[config.mk]
export PLATFORM = ihp-sg13g2
export DESIGN_NAME = adc_spi_cfg_engine_flat
export DESIGN_NICKNAME = d
export VERILOG_FILES = /design/src/rtl/adc_spi_cfg_engine_if.sv /design/src/rtl/adc_spi_cfg_engine.sv /design/src/flat_wrapper.sv
export SDC_FILE = /design/constraint.sdc
export NUM_CORES = 1
export LEC_CHECK = 0
export BUFFER_PORTS_ARGS = -buffer_cell sg13g2_buf_2
export CORE_MARGIN = 25
export CORE_UTILIZATION = 59
export DETAILED_ROUTE_END_ITERATION = 16
export PLACE_DENSITY = 0.84
export SLEW_MARGIN = 20
export SYNTH_ARGS = -nofsm -noshare
export SYNTH_HDL_FRONTEND = slang
export SYNTH_SLANG_ARGS = --single-unit
export TNS_END_PERCENT = 50
[constraint.sdc]
create_clock -name FPGA_CLK1_32 -period 1.72 [get_ports FPGA_CLK1_32]
set_input_delay 0.258 -clock FPGA_CLK1_32 [delete_from_list [all_inputs] [get_ports FPGA_CLK1_32]]
set_output_delay 0.258 -clock FPGA_CLK1_32 [all_outputs]
set_load 0.1 [all_outputs]
[src/rtl/adc_spi_cfg_engine_if.sv]
// Command/response bundle for adc_spi_cfg_engine.
//   master : command source (drives cmd_*, observes ready/response/busy)
//   slave  : the engine (accepts cmd_*, drives ready/response/busy)
// Signals:
//   cmd_valid/cmd_ready : command handshake, accepted on valid&ready
//   cmd_rw              : 1 = read, 0 = write
//   cmd_addr            : register address (ADDR_W-1 bits)
//   cmd_wdata           : write data
//   rsp_valid           : single-cycle response pulse
//   rsp_rdata           : data captured from the slave, held until next response
//   rsp_err             : readback mismatch on a verified write
//   busy                : transfer in progress up to and including the response
interface adc_spi_cfg_engine_if #(
  parameter int unsigned ADDR_W = 8,
  parameter int unsigned DATA_W = 8
);
  logic              cmd_valid;
  logic              cmd_ready;
  logic              cmd_rw;
  logic [ADDR_W-2:0] cmd_addr;
  logic [DATA_W-1:0] cmd_wdata;
  logic              rsp_valid;
  logic [DATA_W-1:0] rsp_rdata;
  logic              rsp_err;
  logic              busy;

  modport master (
    output cmd_valid, cmd_rw, cmd_addr, cmd_wdata,
    input  cmd_ready, rsp_valid, rsp_rdata, rsp_err, busy
  );

  modport slave (
    input  cmd_valid, cmd_rw, cmd_addr, cmd_wdata,
    output cmd_ready, rsp_valid, rsp_rdata, rsp_err, busy
  );
endinterface

[src/rtl/adc_spi_cfg_engine.sv]
// SPI configuration engine for an ADC register file (SPI mode 0).
// A command {rw, addr, wdata} is shifted out as one frame {rw, addr, data}
// MSB first; read frames carry a zero data field. With VERIFY=1 every write
// is followed by a readback frame {1, addr, 0} and the returned data is
// compared with the written data.
// Ports:
//   FPGA_CLK1_32 : sole clock, rising edge
//   reset        : synchronous, active-high
//   cmd          : command/response bundle (slave modport)
//   ss           : chip select, active-low
//   sck          : SPI clock, idle low
//   sdo          : MOSI
//   sdi          : MISO
module adc_spi_cfg_engine #(
  parameter int unsigned ADDR_W  = 8,
  parameter int unsigned DATA_W  = 8,
  parameter int unsigned CLK_DIV = 4,
  parameter int unsigned CS_GAP  = 2,
  parameter int unsigned VERIFY  = 1
) (
  input  logic                 FPGA_CLK1_32,
  input  logic                 reset,
  adc_spi_cfg_engine_if.slave  cmd,
  output logic                 ss,
  output logic                 sck,
  output logic                 sdo,
  input  logic                 sdi
);

  localparam int unsigned FRAME_W = ADDR_W + DATA_W;
  localparam int unsigned BIT_W   = $clog2(FRAME_W + 1);
  localparam int unsigned DIV_W   = $clog2(2 * CLK_DIV + 1);
  localparam int unsigned GAP_W   = $clog2(CS_GAP + 1);

  localparam logic [BIT_W-1:0]  BIT_LAST  = BIT_W'(FRAME_W - 1);
  localparam logic [DIV_W-1:0]  DIV_HI    = DIV_W'(CLK_DIV);
  localparam logic [DIV_W-1:0]  DIV_LAST  = DIV_W'(2 * CLK_DIV - 1);
  localparam logic [GAP_W-1:0]  GAP_LAST  = GAP_W'(CS_GAP - 1);
  localparam logic [DATA_W-1:0] DATA_ZERO = '0;

  typedef enum logic [2:0] {IDLE, SETUP, SHIFT, HOLD, GAP, RESP} state_t;

  state_t              state_q, state_d;
  logic [DIV_W-1:0]    div_q, div_d;
  logic [BIT_W-1:0]    bit_q, bit_d;
  logic [GAP_W-1:0]    gap_q, gap_d;
  logic [FRAME_W-1:0]  tx_q, tx_d;
  logic [DATA_W-1:0]   rx_q, rx_d;
  logic                rw_q, rw_d;
  logic [ADDR_W-2:0]   addr_q, addr_d;
  logic [DATA_W-1:0]   wdata_q, wdata_d;
  logic                second_q, second_d;
  logic [DATA_W-1:0]   rdata_q, rdata_d;
  logic                err_q, err_d;
  logic                gap_done;

  assign gap_done = (gap_q == GAP_LAST);

  always_ff @(posedge FPGA_CLK1_32) begin
    if (reset) begin
      state_q  <= IDLE;
      div_q    <= '0;
      bit_q    <= '0;
      gap_q    <= '0;
      tx_q     <= '0;
      rx_q     <= '0;
      rw_q     <= 1'b0;
      addr_q   <= '0;
      wdata_q  <= '0;
      second_q <= 1'b0;
      rdata_q  <= '0;
      err_q    <= 1'b0;
    end else begin
      state_q  <= state_d;
      div_q    <= div_d;
      bit_q    <= bit_d;
      gap_q    <= gap_d;
      tx_q     <= tx_d;
      rx_q     <= rx_d;
      rw_q     <= rw_d;
      addr_q   <= addr_d;
      wdata_q  <= wdata_d;
      second_q <= second_d;
      rdata_q  <= rdata_d;
      err_q    <= err_d;
    end
  end

  always_comb begin
    state_d  = state_q;
    div_d    = div_q;
    bit_d    = bit_q;
    gap_d    = gap_q;
    tx_d     = tx_q;
    rx_d     = rx_q;
    rw_d     = rw_q;
    addr_d   = addr_q;
    wdata_d  = wdata_q;
    second_d = second_q;
    rdata_d  = rdata_q;
    err_d    = err_q;

    case (state_q)
      IDLE: begin
        if (cmd.cmd_valid) begin
          rw_d     = cmd.cmd_rw;
          addr_d   = cmd.cmd_addr;
          wdata_d  = cmd.cmd_wdata;
          tx_d     = {cmd.cmd_rw, cmd.cmd_addr,
                      cmd.cmd_rw ? DATA_ZERO : cmd.cmd_wdata};
          second_d = 1'b0;
          gap_d    = '0;
          state_d  = SETUP;
        end
      end

      SETUP: begin
        if (gap_done) begin
          gap_d   = '0;
          div_d   = '0;
          bit_d   = '0;
          state_d = SHIFT;
        end else begin
          gap_d = gap_q + 1'b1;
        end
      end

      SHIFT: begin
        div_d = div_q + 1'b1;
        // Sample on the first sck-high cycle; the register keeps only the
        // trailing DATA_W samples, i.e. the data field.
        if (div_q == DIV_HI) begin
          rx_d = DATA_W'({rx_q, sdi});
        end
        // Advance at the end of the bit so sdo changes while sck is low.
        if (div_q == DIV_LAST) begin
          div_d = '0;
          tx_d  = tx_q << 1;
          if (bit_q == BIT_LAST) begin
            gap_d   = '0;
            state_d = HOLD;
          end else begin
            bit_d = bit_q + 1'b1;
          end
        end
      end

      HOLD: begin
        if (gap_done) begin
          gap_d   = '0;
          state_d = GAP;
        end else begin
          gap_d = gap_q + 1'b1;
        end
      end

      GAP: begin
        if (gap_done) begin
          gap_d = '0;
          if ((VERIFY != 0) && !rw_q && !second_q) begin
            second_d = 1'b1;
            tx_d     = {1'b1, addr_q, DATA_ZERO};
            state_d  = SETUP;
          end else begin
            rdata_d = rx_q;
            err_d   = (VERIFY != 0) && !rw_q && (rx_q != wdata_q);
            state_d = RESP;
          end
        end else begin
          gap_d = gap_q + 1'b1;
        end
      end

      RESP: begin
        state_d = IDLE;
      end

      default: begin
        state_d = IDLE;
      end
    endcase
  end

  // Outputs are forced to their idle values combinationally while reset is
  // asserted, so they are quiet even before the first reset edge.
  assign cmd.cmd_ready = !reset && (state_q == IDLE);
  assign cmd.busy      = !reset && (state_q != IDLE);
  assign cmd.rsp_valid = !reset && (state_q == RESP);
  assign cmd.rsp_rdata = reset ? DATA_ZERO : rdata_q;
  assign cmd.rsp_err   = !reset && err_q;

  assign ss  = reset || !((state_q == SETUP) || (state_q == SHIFT) || (state_q == HOLD));
  assign sck = !reset && (state_q == SHIFT) && (div_q >= DIV_HI);
  assign sdo = !reset && ((state_q == SETUP) || (state_q == SHIFT)) && tx_q[FRAME_W-1];

endmodule

[src/flat_wrapper.sv]
// flat-port wrapper written by rule: the top's interface ports become plain ports
module adc_spi_cfg_engine_flat 
#(
  parameter int unsigned ADDR_W  = 8,
  parameter int unsigned DATA_W  = 8,
  parameter int unsigned CLK_DIV = 4,
  parameter int unsigned CS_GAP  = 2,
  parameter int unsigned VERIFY  = 1
)
  (FPGA_CLK1_32, reset, ss, sck, sdo, sdi, cmd_cmd_valid, cmd_cmd_rw, cmd_cmd_addr, cmd_cmd_wdata, cmd_cmd_ready, cmd_rsp_valid, cmd_rsp_rdata, cmd_rsp_err, cmd_busy);
  adc_spi_cfg_engine_if #(.ADDR_W(ADDR_W), .DATA_W(DATA_W)) cmd_i ();
  input  logic FPGA_CLK1_32;
  input  logic reset;
  output logic ss;
  output logic sck;
  output logic sdo;
  input  logic sdi;
  input wire logic [$bits(cmd_i.cmd_valid)-1:0] cmd_cmd_valid;
  input wire logic [$bits(cmd_i.cmd_rw)-1:0] cmd_cmd_rw;
  input wire logic [$bits(cmd_i.cmd_addr)-1:0] cmd_cmd_addr;
  input wire logic [$bits(cmd_i.cmd_wdata)-1:0] cmd_cmd_wdata;
  output wire logic [$bits(cmd_i.cmd_ready)-1:0] cmd_cmd_ready;
  output wire logic [$bits(cmd_i.rsp_valid)-1:0] cmd_rsp_valid;
  output wire logic [$bits(cmd_i.rsp_rdata)-1:0] cmd_rsp_rdata;
  output wire logic [$bits(cmd_i.rsp_err)-1:0] cmd_rsp_err;
  output wire logic [$bits(cmd_i.busy)-1:0] cmd_busy;
  assign cmd_i.cmd_valid = cmd_cmd_valid;
  assign cmd_i.cmd_rw = cmd_cmd_rw;
  assign cmd_i.cmd_addr = cmd_cmd_addr;
  assign cmd_i.cmd_wdata = cmd_cmd_wdata;
  assign cmd_cmd_ready = cmd_i.cmd_ready;
  assign cmd_rsp_valid = cmd_i.rsp_valid;
  assign cmd_rsp_rdata = cmd_i.rsp_rdata;
  assign cmd_rsp_err = cmd_i.rsp_err;
  assign cmd_busy = cmd_i.busy;
  adc_spi_cfg_engine #(.ADDR_W(ADDR_W), .DATA_W(DATA_W), .CLK_DIV(CLK_DIV), .CS_GAP(CS_GAP), .VERIFY(VERIFY)) u_core (.FPGA_CLK1_32(FPGA_CLK1_32), .reset(reset), .cmd(cmd_i), .ss(ss), .sck(sck), .sdo(sdo), .sdi(sdi));
endmodule
# After elaboration in Yosys (flattened, before gate mapping)
# Cells that the tools add are included.
# word_totals
word_cells	99
ff_bits	64
# op_classes
n_eq_ne	18
add_sub_neg	3
magnitude_cmp	1
n_mux	31
bitwise_logic	1
reduce_logical	33
# ops
op	n
$mux 16	4
$pmux 16 s3	1
$mux 3	7
$mux 8	2
$mux 5	3
$pmux 3 s5	1
$ne 2x1->1 const B	6
$reduce_and 4->1	3
$logic_and 1x1->1	10
$pmux 5 s2	1
$reduce_bool 3->1	3
$eq 4x3->1 const B	2
$mux 2	4
$mux 4	2
$ne 8x8->1	1
$pmux 4 s2	1
$eq 3x2->1 const B	2
$eq 3x3->1 const B	2
$pmux 2 s3	1
$reduce_and 2->1	3
$reduce_and 6->1	1
$add 5x1->5 const B	1
$eq 5x4->1 const B	1
$reduce_and 5->1	1
other kinds (15)	24

# Logic depth before layout (Yosys ltp)
# Gate-level depths: netlist (run 1).
# depth
depth_word	5
depth_mapped	9
depth_no_buf	5

# Worst setup path before layout (run 1)
# OpenSTA, ideal clock, no wires.
# synth_timing
path_type	register to output
startpoint	reg u_core.state_q[1]
endpoint	out cmd_rsp_valid
required_ns	1.462
t_arrival_ns	1.781
setup_slack_ns	-0.319
path_stages_with_launch	4
path_cell_list	dfrbpq_1 > buf_1 > buf_1 > nor4_1
# synth_between
elab_chain_cells	2
# synth_lines
element	line	text
start, declared	adc_spi_cfg_engine.sv:43	state_t state_q, state_d;
start signal, assigned	adc_spi_cfg_engine.sv:74	state_q <= state_d;
$eq 3x3->1	adc_spi_cfg_engine.sv:188	assign cmd.rsp_valid = !reset && (state_q == RESP);
$logic_and 1x1->1	adc_spi_cfg_engine.sv:188	
end, declared	flat_wrapper.sv:23	output wire logic [$bits(cmd_i.rsp_valid)-1:0] cmd_rsp_valid;
# No other way between the ends.

# Final worst setup path (run 1)
# layout_timing
startpoint	reg u_core.state_q[1]
endpoint	out sdo
# layout_between
elab_chain_cells	4
# layout_lines
element	line	text
$eq 3x1->1 or $eq 3x2->1 (tied branches)	adc_spi_cfg_engine.sv:194	assign sdo = !reset && ((state_q == SETUP) || (state_q == SHIFT)) && tx_q[FRAME_W-1];
$logic_or 1x1->1 *	adc_spi_cfg_engine.sv:194	
$logic_and 1x1->1 * (2 in series)	adc_spi_cfg_engine.sv:194	
end, declared	flat_wrapper.sv:16	output logic sdo;
# Every way passes the cells marked *; elsewhere a longest branch is shown, timed or not.

==> results of run 1 <==
[routing by layer]
layer   up-vias  track usage (%)
Metal5        -                0
Metal4        2           0.2670
Metal3      126            10.06
Metal2     1368            18.59
Metal1     1662                -
[per-stage QoR]
| step | instances | setup TNS [ns] | setup WS (ns) |
|---|---|---|---|
| after floorplan | 479 | -0.09549 | -0.09549 |
| after global placement | 524 | 0 | 0.2430 |
| after detailed placement | 524 | 0 | 0.1755 |
| after CTS | 541 | 0 | 0.005543 |
| after global routing | 542 | 0 | 0.005481 |
| final | 542 | 0 | 0.1214 |
[what timing repair did]
action	in CTS	in global routing
pin swaps	0	1
endpoints found under the hold margin	0	0
setup buffers	0	1
resized for setup	3	6
gates cloned	0	0
endpoints found under the setup margin	1	9
[how the worst min path moves through the flow]
stage,start,end,slack [ns],cells past startpoint
floorplan,u_core.bit_q[4]$_SDFFE_PP0P_,u_core.bit_q[4]$_SDFFE_PP0P_,0.27,2
global placement,u_core.rdata_q[7]$_SDFFE_PP0P_,u_core.rdata_q[7]$_SDFFE_PP0P_,0.28,2
detailed placement,u_core.rdata_q[7]$_SDFFE_PP0P_,u_core.rdata_q[7]$_SDFFE_PP0P_,0.29,2
CTS,reset,u_core.state_q[0]$_SDFFE_PP0P_,0.09,2
global route,reset,u_core.state_q[0]$_SDFFE_PP0P_,0.08,2
finish,reset,u_core.state_q[0]$_SDFFE_PP0P_,0.11,2
[power by group through the flow]
stage | clock, mW | sequential (mW) | combinational [mW]
finish | 1.10 | 2.11 | 0.317
global route | 1.19 | 2.12 | 0.349
CTS | 1.12 | 2.11 | 0.310
detailed placement | 0 | 2.13 | 0.307
global placement | 0 | 2.13 | 0.301
floorplan | 0 | 2.12 | 0.229
[final cells by class]
cell class | instances | area, µm² | area share (%)
inverter | 14 | 78.02 | 1.009
tie | 64 | 464.5 | 6.005
clock buffer | 17 | 391.9 | 5.067
multi-input combinational | 310 | 3005 | 38.85
timing repair buffer | 73 | 660.4 | 8.539
sequential | 64 | 3135 | 40.53
[state kept, by name (all words and copies together), names as in the netlist, 2 cells and up]
register and cells:
u_core.tx_q 16, u_core.rdata_q 8, u_core.rx_q 8, u_core.wdata_q 8
u_core.addr_q 7, u_core.bit_q 5, u_core.div_q 4, u_core.state_q 3
u_core.gap_q 2
[cell usage in the layout, fill, tap and decap left out]
| cell | Yosys | routed |
|---|---|---|
| tiehi | 1 | 64 |
| nor3_1 | 6 | 5 |
| a21oi_1 | 48 | 48 |
| mux2_1 | 16 | 16 |
| or4_1 | 3 | 3 |
| a22oi_1 | 17 | 17 |
| nand2_1 | 69 | 69 |
| buf_4 | 6 | 3 |
| nand3_1 | 5 | 5 |
| or2_1 | 6 | 6 |
| buf_2 | 2 | 37 |
| nand2b_1 | 18 | 18 |
| dfrbpq_1 | 64 | 64 |
| a21o_1 | 3 | 3 |
| and2_1 | 6 | 6 |
| buf_8 | 1 | 19 |
| xnor2_1 | 2 | 2 |
| nor2b_1 | 21 | 21 |
| o21ai_1 | 31 | 31 |
| xor2_1 | 9 | 9 |
| inv_2 | 0 | 1 |
| nand3b_1 | 9 | 9 |
| nand4_1 | 6 | 6 |
| inv_1 | 14 | 13 |
| buf_1 | 18 | 31 |
| nor2_1 | 26 | 26 |
| nor3_2 | 0 | 1 |
| nor4_2 | 1 | 2 |
| or3_1 | 1 | 1 |
| a221oi_1 | 3 | 3 |
| nor4_1 | 4 | 3 |
[worst register-to-register path, stage delays in order, from the launching register on]
cell and delay (ns):
dfrbpq_1 0.24, nor2b_1 0.25, nand2_1 0.20, a221oi_1 0.19
buf_2 0.14, buf_8 0.09, buf_2 0.09, nand2_1 0.06
a21oi_1 0.08
[cell families after synthesis]
family	count (synthesis)	share of synthesized area (%)
simple gates	181	24.03
compound gates	102	15.20
flops	64	48.50
buf+inv	41	5.193
mux	16	4.491
xor+xnor	11	2.470
other cells	1	0.1123
==> qor.txt, run 1 <==
Final period util: 92.94%
DP Area: 0.007294 mm²
Metal3 WL: 4.734 mm
chip width: 154.7 µm
Tapcells: 0
Layout fillers: 504
# setup viols final: 0
Rows: 27
Sequential Power Share: 59.9%
Pleak: 218.8 nW
Gate power share: 9.0%
Max FO, Critical Path: 7
DR iter-0 viols: 253
Int Power: 2.909 mW
Worst Path Required: 1.46 ns
switching share of power: 17.47%
hpwl dp: 8.979 mm
DR top layer: Metal5
Final Util: 72.76%
port bufs: 34
total grt overflow: 0
total net switching power: 615.9 µW
post-layout min period: 1.599 ns
clock buffer depth: 2
critical register-to-register path endpoint: u_core.tx_q[9]$_SDFFE_PP0P_
Seq cells post-synth: 64
fraction of layout cells with a size suffix above 1: 11.62%
antenna violations before repair: 0
DRT Pass-1 Iters: 4
Die H: 154.7 µm
Post-synth top cells: 69 x nand2_1, 64 x dfrbpq_1, 48 x a21oi_1
Hold WC Path Type: in -> reg
routed wl Metal4: 574 µm
Avg Vias per Cell: 5.827
depth of the worst register-to-register path: 8
worst slew pin tran: 0.3736 ns
io pins: 35
# H-tree levels: 4
final wirelength: 11.62 mm
fmax: 0.6255 GHz
Worst Path Arrival: 1.34 ns
Max Clock Skew: 0.005552 ns
post-synthesis sequential area ratio: 48.50%
Crit Path Category: reg -> out
Total GRT Usage: 6.970%
slowest cell delay on critical path: 0.26 ns
Final Hold Fails: 0
Worst Setup EP: sdo
number of distinct library cells after synthesis: 29
Slew headroom: 85.10%
Worst VDD drop: 6.373 mV
Num CTS Buffers: 17
CTS tree: done
Synth area leader: dfrbpq_1
Slew Viols, Final: 0
final total power: 3.525 mW
yosys warns: 1
vias in the first global route: 3,100
# hold bufs at CTS: 0
DR DRC count: 0
Layout Nets: 564
WP depth: 5
Avg Inst Size Synth: 15.54 µm²
clock root cell: buf_4
first-pass GRT wire length: 19.04 mm
Final ANT Viol Nets: 0
Area Overhead vs Synth: 19.65%
outcome: finished with violations
synth top area cells: dfrbpq_1 49%, nand2_1 7.7%, a21oi_1 6.7%
RSZ-0062 raised after global routing: no
Worst-Skew Late Latency: 0.33 ns
Clock power frac: 31.1%
Mapped Cells: 416
full die area: 0.02392 mm²
final hold slack: 0.1063 ns
mapped cell area: 0.006465 mm²
Metal2 WL: 6.288 mm
Worst setup SP type: flip-flop
most instantiated library cell after synthesis: nand2_1
Max-cap violations: 0
Buf/Inv on CP: 3
CP delay by family, top: buffers and inverters
max-fanout violation count: 1
post-DR wirelength/cell: 21.44 µm
Worst Setup SP: u_core.state_q[1]$_SDFFE_PP0P_
via count: 3,158
CP endpoint kind: output pin
initial core utilization: 60.81%
core box area: 0.01063 mm²
clock-pin slew on the worst setup and hold paths: 0.03 ns
failing checks: max-fanout violations
Main synth FF type: dfrbpq_1
Max stage delay cell, worst path: dfrbpq_1
critical-path cell list: buf_2 -> buf_1 -> nand2_1 -> a21oi_1 -> buf_4
RR Startpoint: u_core.gap_q[0]$_SDFFE_PP0P_
top cell type's share of synthesized area: 48.50%
FF-to-FF setup slack: 0.25 ns
CTS Sinks: 64
largest net degree at the start of global routing: 17
GP Congestion: 0.5040
finished layout cell area: 0.007735 mm²
# diodes: 0
Power per Cell Area: 455.8 mW/mm²
Note: power is estimated with default switching activity, not from simulation.
==> inputs of run 2 (changes only) <==
--- a/config.mk
+++ b/config.mk
@@ -5,11 +5,12 @@
 export SDC_FILE = /design/constraint.sdc
 export NUM_CORES = 1
 export LEC_CHECK = 0
+export ABC_AREA = 1
 export BUFFER_PORTS_ARGS = -buffer_cell sg13g2_buf_2
 export CORE_MARGIN = 25
 export CORE_UTILIZATION = 59
 export DETAILED_ROUTE_END_ITERATION = 16
-export PLACE_DENSITY = 0.84
+export PLACE_DENSITY = 0.85
 export SLEW_MARGIN = 20
 export SYNTH_ARGS = -nofsm -noshare
 export SYNTH_HDL_FRONTEND = slang
==> qor.txt, run 2 <==
Rows: 26 (-3.7%)
Max Clock Skew: 0.004362 ns (-0.001190 ns)
total negative setup slack: 0 ns (unchanged)
CTS Sinks: 64 (unchanged)
DR DRC count: 0 (unchanged)
Worst-Skew Late Latency: 0.33 ns (about the same)
antenna violations before repair: 0 (unchanged)
Mapped Cells: 412 (-0.96%)
chip width: 151.8 µm (-1.8%)
Avg Vias per Cell: 5.402 (-7.3%)
Layout Nets: 559 (-0.89%)
final total power: 4.966 mW (+41%)
Buf/Inv on CP: 2 (-1)
critical-path cell list: nor2_1 -> nand2_2 -> buf_1 -> nand2_1 -> and3_1 -> buf_16
clock buffer depth: 2 (unchanged)
Seq cells post-synth: 64 (unchanged)
slowest cell delay on critical path: 0.23 ns (-0.03 ns)
Post-synth top cells: 64 x dfrbpq_1, 54 x nand2_1, 53 x a21oi_1
initial core utilization: 61.47% (+0.65 points)
Final ANT Viol Nets: 0 (unchanged)
Metal2 WL: 5.604 mm (-11%)
commonest non-fill, non-tap cells in the layout: 64 x dfrbpq_1, 64 x tiehi, 53 x nand2_1, 53 x a21oi_1, 48 x inv_1
total grt overflow: 0 (unchanged)
# hold bufs at CTS: 0 (unchanged)
switching share of power: 26.88% (+9.4 points)
post-layout min period: 1.575 ns (-0.02363 ns)
DRT Pass-1 Iters: 4 (unchanged)
Largest register FFs: 16 (unchanged)
Hold WC Path Type: in -> reg
Crit Path Category: reg -> out
post-synthesis sequential area ratio: 51.25% (+2.7 points)
Final Hold Fails: 0 (unchanged)
Synth area leader: dfrbpq_1
# H-tree levels: 4 (unchanged)
worst slew pin tran: 0.3410 ns (-0.03256 ns)
RR Startpoint: u_core.state_q[1]$_SDFFE_PP0P_
Total GRT Usage: 6.319% (-0.65 points)
Main synth FF type: dfrbpq_1
HP Start: cmd_cmd_wdata[5]
synth top area cells: dfrbpq_1 51%, a21oi_1 7.9%, nand2_1 6.4%
top cell type's share of synthesized area: 51.25% (+2.7 points)
Worst Setup SP: u_core.state_q[2]$_SDFFE_PP0P_
Die H: 151.8 µm (-1.8%)
Slew headroom: 86.40% (+1.3 points)
Clock power frac: 21.9% (-9.2 points)
routed wl Metal4: 315 µm (-45%)
Worst Path Arrival: 1.32 ns (-0.02 ns)
Avg Inst Size Synth: 14.85 µm² (-4.4%)
most instantiated library cell after synthesis: dfrbpq_1
Gate power share: 26.2% (+17 points)
fmax: 0.6349 GHz (+1.5%)
clock root cell: buf_4
CTS tree: done
core box area: 0.009954 mm² (-6.4%)
failing checks: max-fanout violations
Sequential Power Share: 51.9% (-8.0 points)
Tapcells: 0 (unchanged)
Max-cap violations: 0 (unchanged)
total net switching power: 1.335 mW (+120%)
# diodes: 0 (unchanged)
post-CTS setup buffers: 0 (unchanged)
io pins: 35 (unchanged)
Area Overhead vs Synth: 19.96%
full die area: 0.02305 mm² (-3.6%)
Worst Path Required: 1.46 ns (about the same)
Pleak: 205.1 nW (-6.2%)
RSZ-0062 raised after global routing: no
yosys warns: 1 (unchanged)
largest register by flop count: u_core.tx_q
Int Power: 3.631 mW (+25%)
final wirelength: 10.31 mm (-11%)
port bufs: 34 (unchanged)
Worst setup SP type: flip-flop
Final period util: 91.57% (-1.4 points)
Max FO, Critical Path: 7 (unchanged)
number of distinct library cells after synthesis: 31 (+6.9%)
Metal3 WL: 4.370 mm (-7.7%)
Power per Cell Area: 676.7 mW/mm² (+48%)
CP endpoint kind: output pin
Max stage delay cell, worst path: dfrbpq_1
Slew Viols, Final: 0 (unchanged)
post-DR wirelength/cell: 19.20 µm (-10%)
# setup viols final: 0 (unchanged)
DR iter-0 viols: 173 (-32%)
CP delay by family, top: simple AND/OR/NAND/NOR gates
mapped cell area: 0.006118 mm² (-5.4%)
GP Congestion: 0.4729 (-6.2%)
Worst VDD drop: 12.36 mV (+94%)
Num CTS Buffers: 17 (unchanged)
vias in the first global route: 2,911 (-6.1%)
outcome: finished with violations
hpwl dp: 8.085 mm (-10%)
via count: 2,901 (-8.1%)
max-fanout violation count: 1 (unchanged)
fraction of layout cells with a size suffix above 1: 14.71% (+3.1 points)
first-pass GRT wire length: 17.19 mm (-9.7%)
clock-pin slew on the worst setup and hold paths: 0.03 ns (about the same)
largest net degree at the start of global routing: 17 (unchanged)
==> run 2: changes by cell type after synthesis, sizes merged, moves of 5 or more <==
cell,change
a21oi,+7
and2,-5
buf,-8
inv,+36
mux2,-16
nand2b,-7
nand3b,-7
nand4,-6
nor2,+14
o21ai,+10
or2,-5
xor2,-5
==> run 2: kinds of logic after synthesis <==
family | count (synthesis) | synth area share [%]
AND/OR/NAND/NOR | 161 | 22.10
AO/OA/AOI/OAI | 111 | 17.10
buffers and inverters | 69 | 8.008
flip-flops | 64 | 51.25
XOR/XNOR | 6 | 1.424
other | 1 | 0.1186
==> run 2: per-layer routing <==
layer	vias to the layer above	GRT usage, %	part of all wire [%]
Metal1	1575	-	-
Metal2	1255	16.27	54
Metal3	69	9.739	42
Metal4	2	0	3.1
Metal5	-	0	0.20
==> run 2: power groups by stage <==
stage / sequential [mW] / combinational, mW / clock, mW
CTS: 2.57 / 1.28 / 1.11
detailed placement: 2.59 / 1.27 / 0
global placement: 2.58 / 1.23 / 0
floorplan: 2.55 / 1.07 / 0
finish: 2.58 / 1.30 / 1.09
global route: 2.60 / 1.44 / 1.18
==> run 2: final timing paths <==
kind | endpoint | slack [ns] | cells past startpoint
min | u_core.wdata_q[5]$_SDFFE_PP0P_ | 0.11 | 3
min reg2reg | u_core.bit_q[1]$_SDFFE_PP0P_ | 0.28 | 2
max | sdo | 0.14 | 6
max reg2reg | u_core.tx_q[0]$_SDFFE_PP0P_ | 0.31 | 8
==> run 2: final cells by class <==
type	instances	area [µm²]
clock buffers	17	391.9
repair buffers	64	567.9
tie cells	64	464.5
flip-flops and latches	64	3135
fillers	460	2615
inverters	50	279.4
multi-input cells	278	2500
==> run 2: tightest hold or removal path, stage by stage <==
cell and delay [ns]:
buf_2 0.06, inv_1 0.03, a21oi_1 0.05
==> run 2: what timing repair did <==
item,4_1_cts,5_1_grt
endpoints found under the setup margin,0,2
hold endpoints to repair,0,0
gates resized for setup,0,1
==> run 2: stage by stage <==
step                util (%)  setup WS (ns)  cells  hold slack (ns)  instance area [µm²]
floorplan                  -         0.1415    475           0.2594                 6586
global placement       69.76         0.3916    520           0.2698                 6944
detailed placement     69.76         0.3109    520           0.2787                 6944
CTS                    73.70        0.08201    537          0.08987                 7336
global route           73.73        0.01816    537          0.09439                 7339
finish                 73.73         0.1450    537           0.1063                 7339
==> inputs of run 3 (changes only) <==
--- a/config.mk
+++ b/config.mk
@@ -6,11 +6,11 @@
 export NUM_CORES = 1
 export LEC_CHECK = 0
 export ABC_AREA = 1
-export BUFFER_PORTS_ARGS = -buffer_cell sg13g2_buf_2
 export CORE_MARGIN = 25
-export CORE_UTILIZATION = 59
+export CORE_UTILIZATION = 50
 export DETAILED_ROUTE_END_ITERATION = 16
-export PLACE_DENSITY = 0.85
+export DONT_BUFFER_PORTS = 1
+export PLACE_DENSITY = 0.71
 export SLEW_MARGIN = 20
 export SYNTH_ARGS = -nofsm -noshare
 export SYNTH_HDL_FRONTEND = slang
==> qor.txt, run 3 (synthesis gave the netlist of run 2 again) <==
outcome: finished with violations
failing checks: max-fanout violations
Final ANT Viol Nets: 0 (unchanged)
Crit Path Category: reg -> out
dpl ws: 0.3302 ns (+0.01935 ns)
post-DR wirelength/cell: 20.09 µm (+4.7%)
total net switching power: 1.310 mW (-1.9%)
largest register by flop count: u_core.tx_q
first-pass GRT wire length: 16.86 mm (-1.9%)
full die area: 0.02580 mm² (+12%)
commonest non-fill, non-tap cells in the layout: 64 x dfrbpq_1, 64 x tiehi, 53 x nand2_1, 53 x a21oi_1, 48 x inv_1
antenna violations before repair: 0 (unchanged)
via count: 2,770 (-4.5%)
post-route setup slack: 0.1519 ns (+0.006880 ns)
Pleak: 309.9 nW (+51%)
post-layout min period: 1.568 ns (-0.006880 ns)
Avg Vias per Cell: 5.368 (-0.63%)
DP Area: 0.006675 mm² (-3.9%)
# setup viols final: 0 (unchanged)
GP Congestion: 0.4877 (+3.1%)
io pins: 35 (unchanged)
Rows: 28 (+7.7%)
Slew Viols, Final: 0 (unchanged)
clock buffer depth: 2 (unchanged)
Max-cap violations: 0 (unchanged)
DRT Pass-1 Iters: 4 (unchanged)
port bufs: 0 (-100%)
# diodes: 0 (unchanged)
Hold WC Path Type: in -> reg
Max FO, Critical Path: 7 (unchanged)
DR DRC count: 0 (unchanged)
Area Overhead vs Synth: 16.22%
CP endpoint kind: output pin
finished layout cell area: 0.007111 mm² (-3.1%)
Die H: 160.6 µm (+5.8%)
vias in the first global route: 2,818 (-3.2%)
final wirelength: 10.37 mm (+0.56%)
Worst-Skew Late Latency: 0.33 ns (about the same)
Largest register FFs: 16 (unchanged)
Tapcells: 0 (unchanged)
initial core utilization: 52.59% (-8.9 points)
Clock power frac: 22.4% (+0.5 points)
hpwl dp: 7.823 mm (-3.2%)
Layout Nets: 538 (-3.8%)
fraction of layout cells with a size suffix above 1: 9.109% (-5.6 points)
Final period util: 91.17% (-0.40 points)
Worst VDD drop: 5.918 mV (-52%)
# H-tree levels: 4 (unchanged)
DR iter-0 viols: 154 (-11%)
CTS Sinks: 64 (unchanged)
largest net degree at the start of global routing: 18 (+1)
Worst Path Arrival: 1.31 ns (about the same)
clock-pin slew on the worst setup and hold paths: 0.03 ns (about the same)
Max Clock Skew: 0.004474 ns (+0.0001120 ns)
Power per Cell Area: 691.5 mW/mm² (+2.2%)
Int Power: 3.607 mW (-0.66%)
clock root cell: buf_4
Sequential Power Share: 52.2% (+0.3 points)
Worst Path Required: 1.46 ns (about the same)
total grt overflow: 0 (unchanged)
Worst setup SP type: flip-flop
fmax: 0.6377 GHz (+0.44%)
Final Util: 61.12% (-13 points)
final total power: 4.917 mW (-0.99%)
post-CTS setup buffers: 0 (unchanged)
Gate power share: 25.4% (-0.8 points)
total negative setup slack: 0 ns (unchanged)
Final Hold Fails: 0 (unchanged)
Layout fillers: 645 (+40%)
switching share of power: 26.64% (-0.24 points)
worst slew pin tran: 0.4273 ns (+0.08627 ns)
Num CTS Buffers: 17 (unchanged)
Slew headroom: 82.96% (-3.4 points)
Total GRT Usage: 5.702% (-0.62 points)
chip width: 160.6 µm (+5.8%)
RSZ-0062 raised after global routing: no
max-fanout violation count: 1 (unchanged)
core box area: 0.01163 mm² (+17%)
CTS tree: done
==> run 3: cell types whose count changed in the layout (fill, tap and decap cells not counted) <==
cell           delta
dlygate4sd3_1     +2
buf_16            -1
buf_2            -31
buf_1             +9
==> run 3: final timing paths <==
check	start	cells after the start	slack [ns]	end
setup reg to reg	u_core.state_q[1]$_SDFFE_PP0P_	7	0.35	u_core.wdata_q[5]$_SDFFE_PP0P_
hold / removal	cmd_cmd_wdata[7]	2	0.03	u_core.wdata_q[7]$_SDFFE_PP0P_
hold reg to reg	u_core.bit_q[4]$_SDFFE_PP0P_	2	0.28	u_core.bit_q[4]$_SDFFE_PP0P_
setup / recovery	u_core.state_q[2]$_SDFFE_PP0P_	6	0.15	sck
==> run 3: layout make-up <==
class	instances	area, µm²	area share (%)
Timing Repair Buffer	43	339.3	4.772
Multi-Input combinational cell	278	2500	35.16
Sequential cell	64	3135	44.09
Tie cell	64	464.5	6.532
Inverter	50	279.4	3.930
Clock buffer	17	391.9	5.512
==> run 3: layer usage <==
layer | vias to the layer above | wire length (µm) | global-route usage, % | share of wire [%]
Metal5 | - | 4 | 0 | 0.039
Metal2 | 1191 | 5599 | 14.12 | 54
Metal3 | 46 | 4585 | 9.224 | 44
Metal1 | 1531 | - | - | -
Metal4 | 2 | 179 | 0 | 1.7
==> run 3: critical path: stages (launching register included) <==
cell and delay [ns]:
dfrbpq_1 0.25, nor2_1 0.13, nand2_2 0.15, nor2_1 0.12, nor2_1 0.06, nor2_1 0.06
buf_2 0.22
==> run 3: power by group through the flow <==
stage | Combinational, mW | Sequential, mW | Clock (mW)
after floorplan | 1.07 | 2.55 | 0
after global placement | 1.21 | 2.58 | 0
after detailed placement | 1.24 | 2.59 | 0
after CTS | 1.25 | 2.57 | 1.12
after global routing | 1.41 | 2.59 | 1.18
final | 1.25 | 2.57 | 1.10
==> run 3: per-stage QoR <==
stage	hold slack, ns	std cells
2_1_floorplan	0.2594	475
5_1_grt	0.006434	516
4_1_cts	0.01970	515
6_report	0.02831	516
3_5_place_dp	0.2764	496
3_3_place_gp	0.2690	496
==> run 3: repair_timing <==
| action | in CTS | in global routing |
|---|---|---|
| hold endpoints to repair | 9 | 0 |
| resized for setup | 0 | 1 |
| setup endpoints to repair | 0 | 1 |
| hold buffers | 2 | 0 |
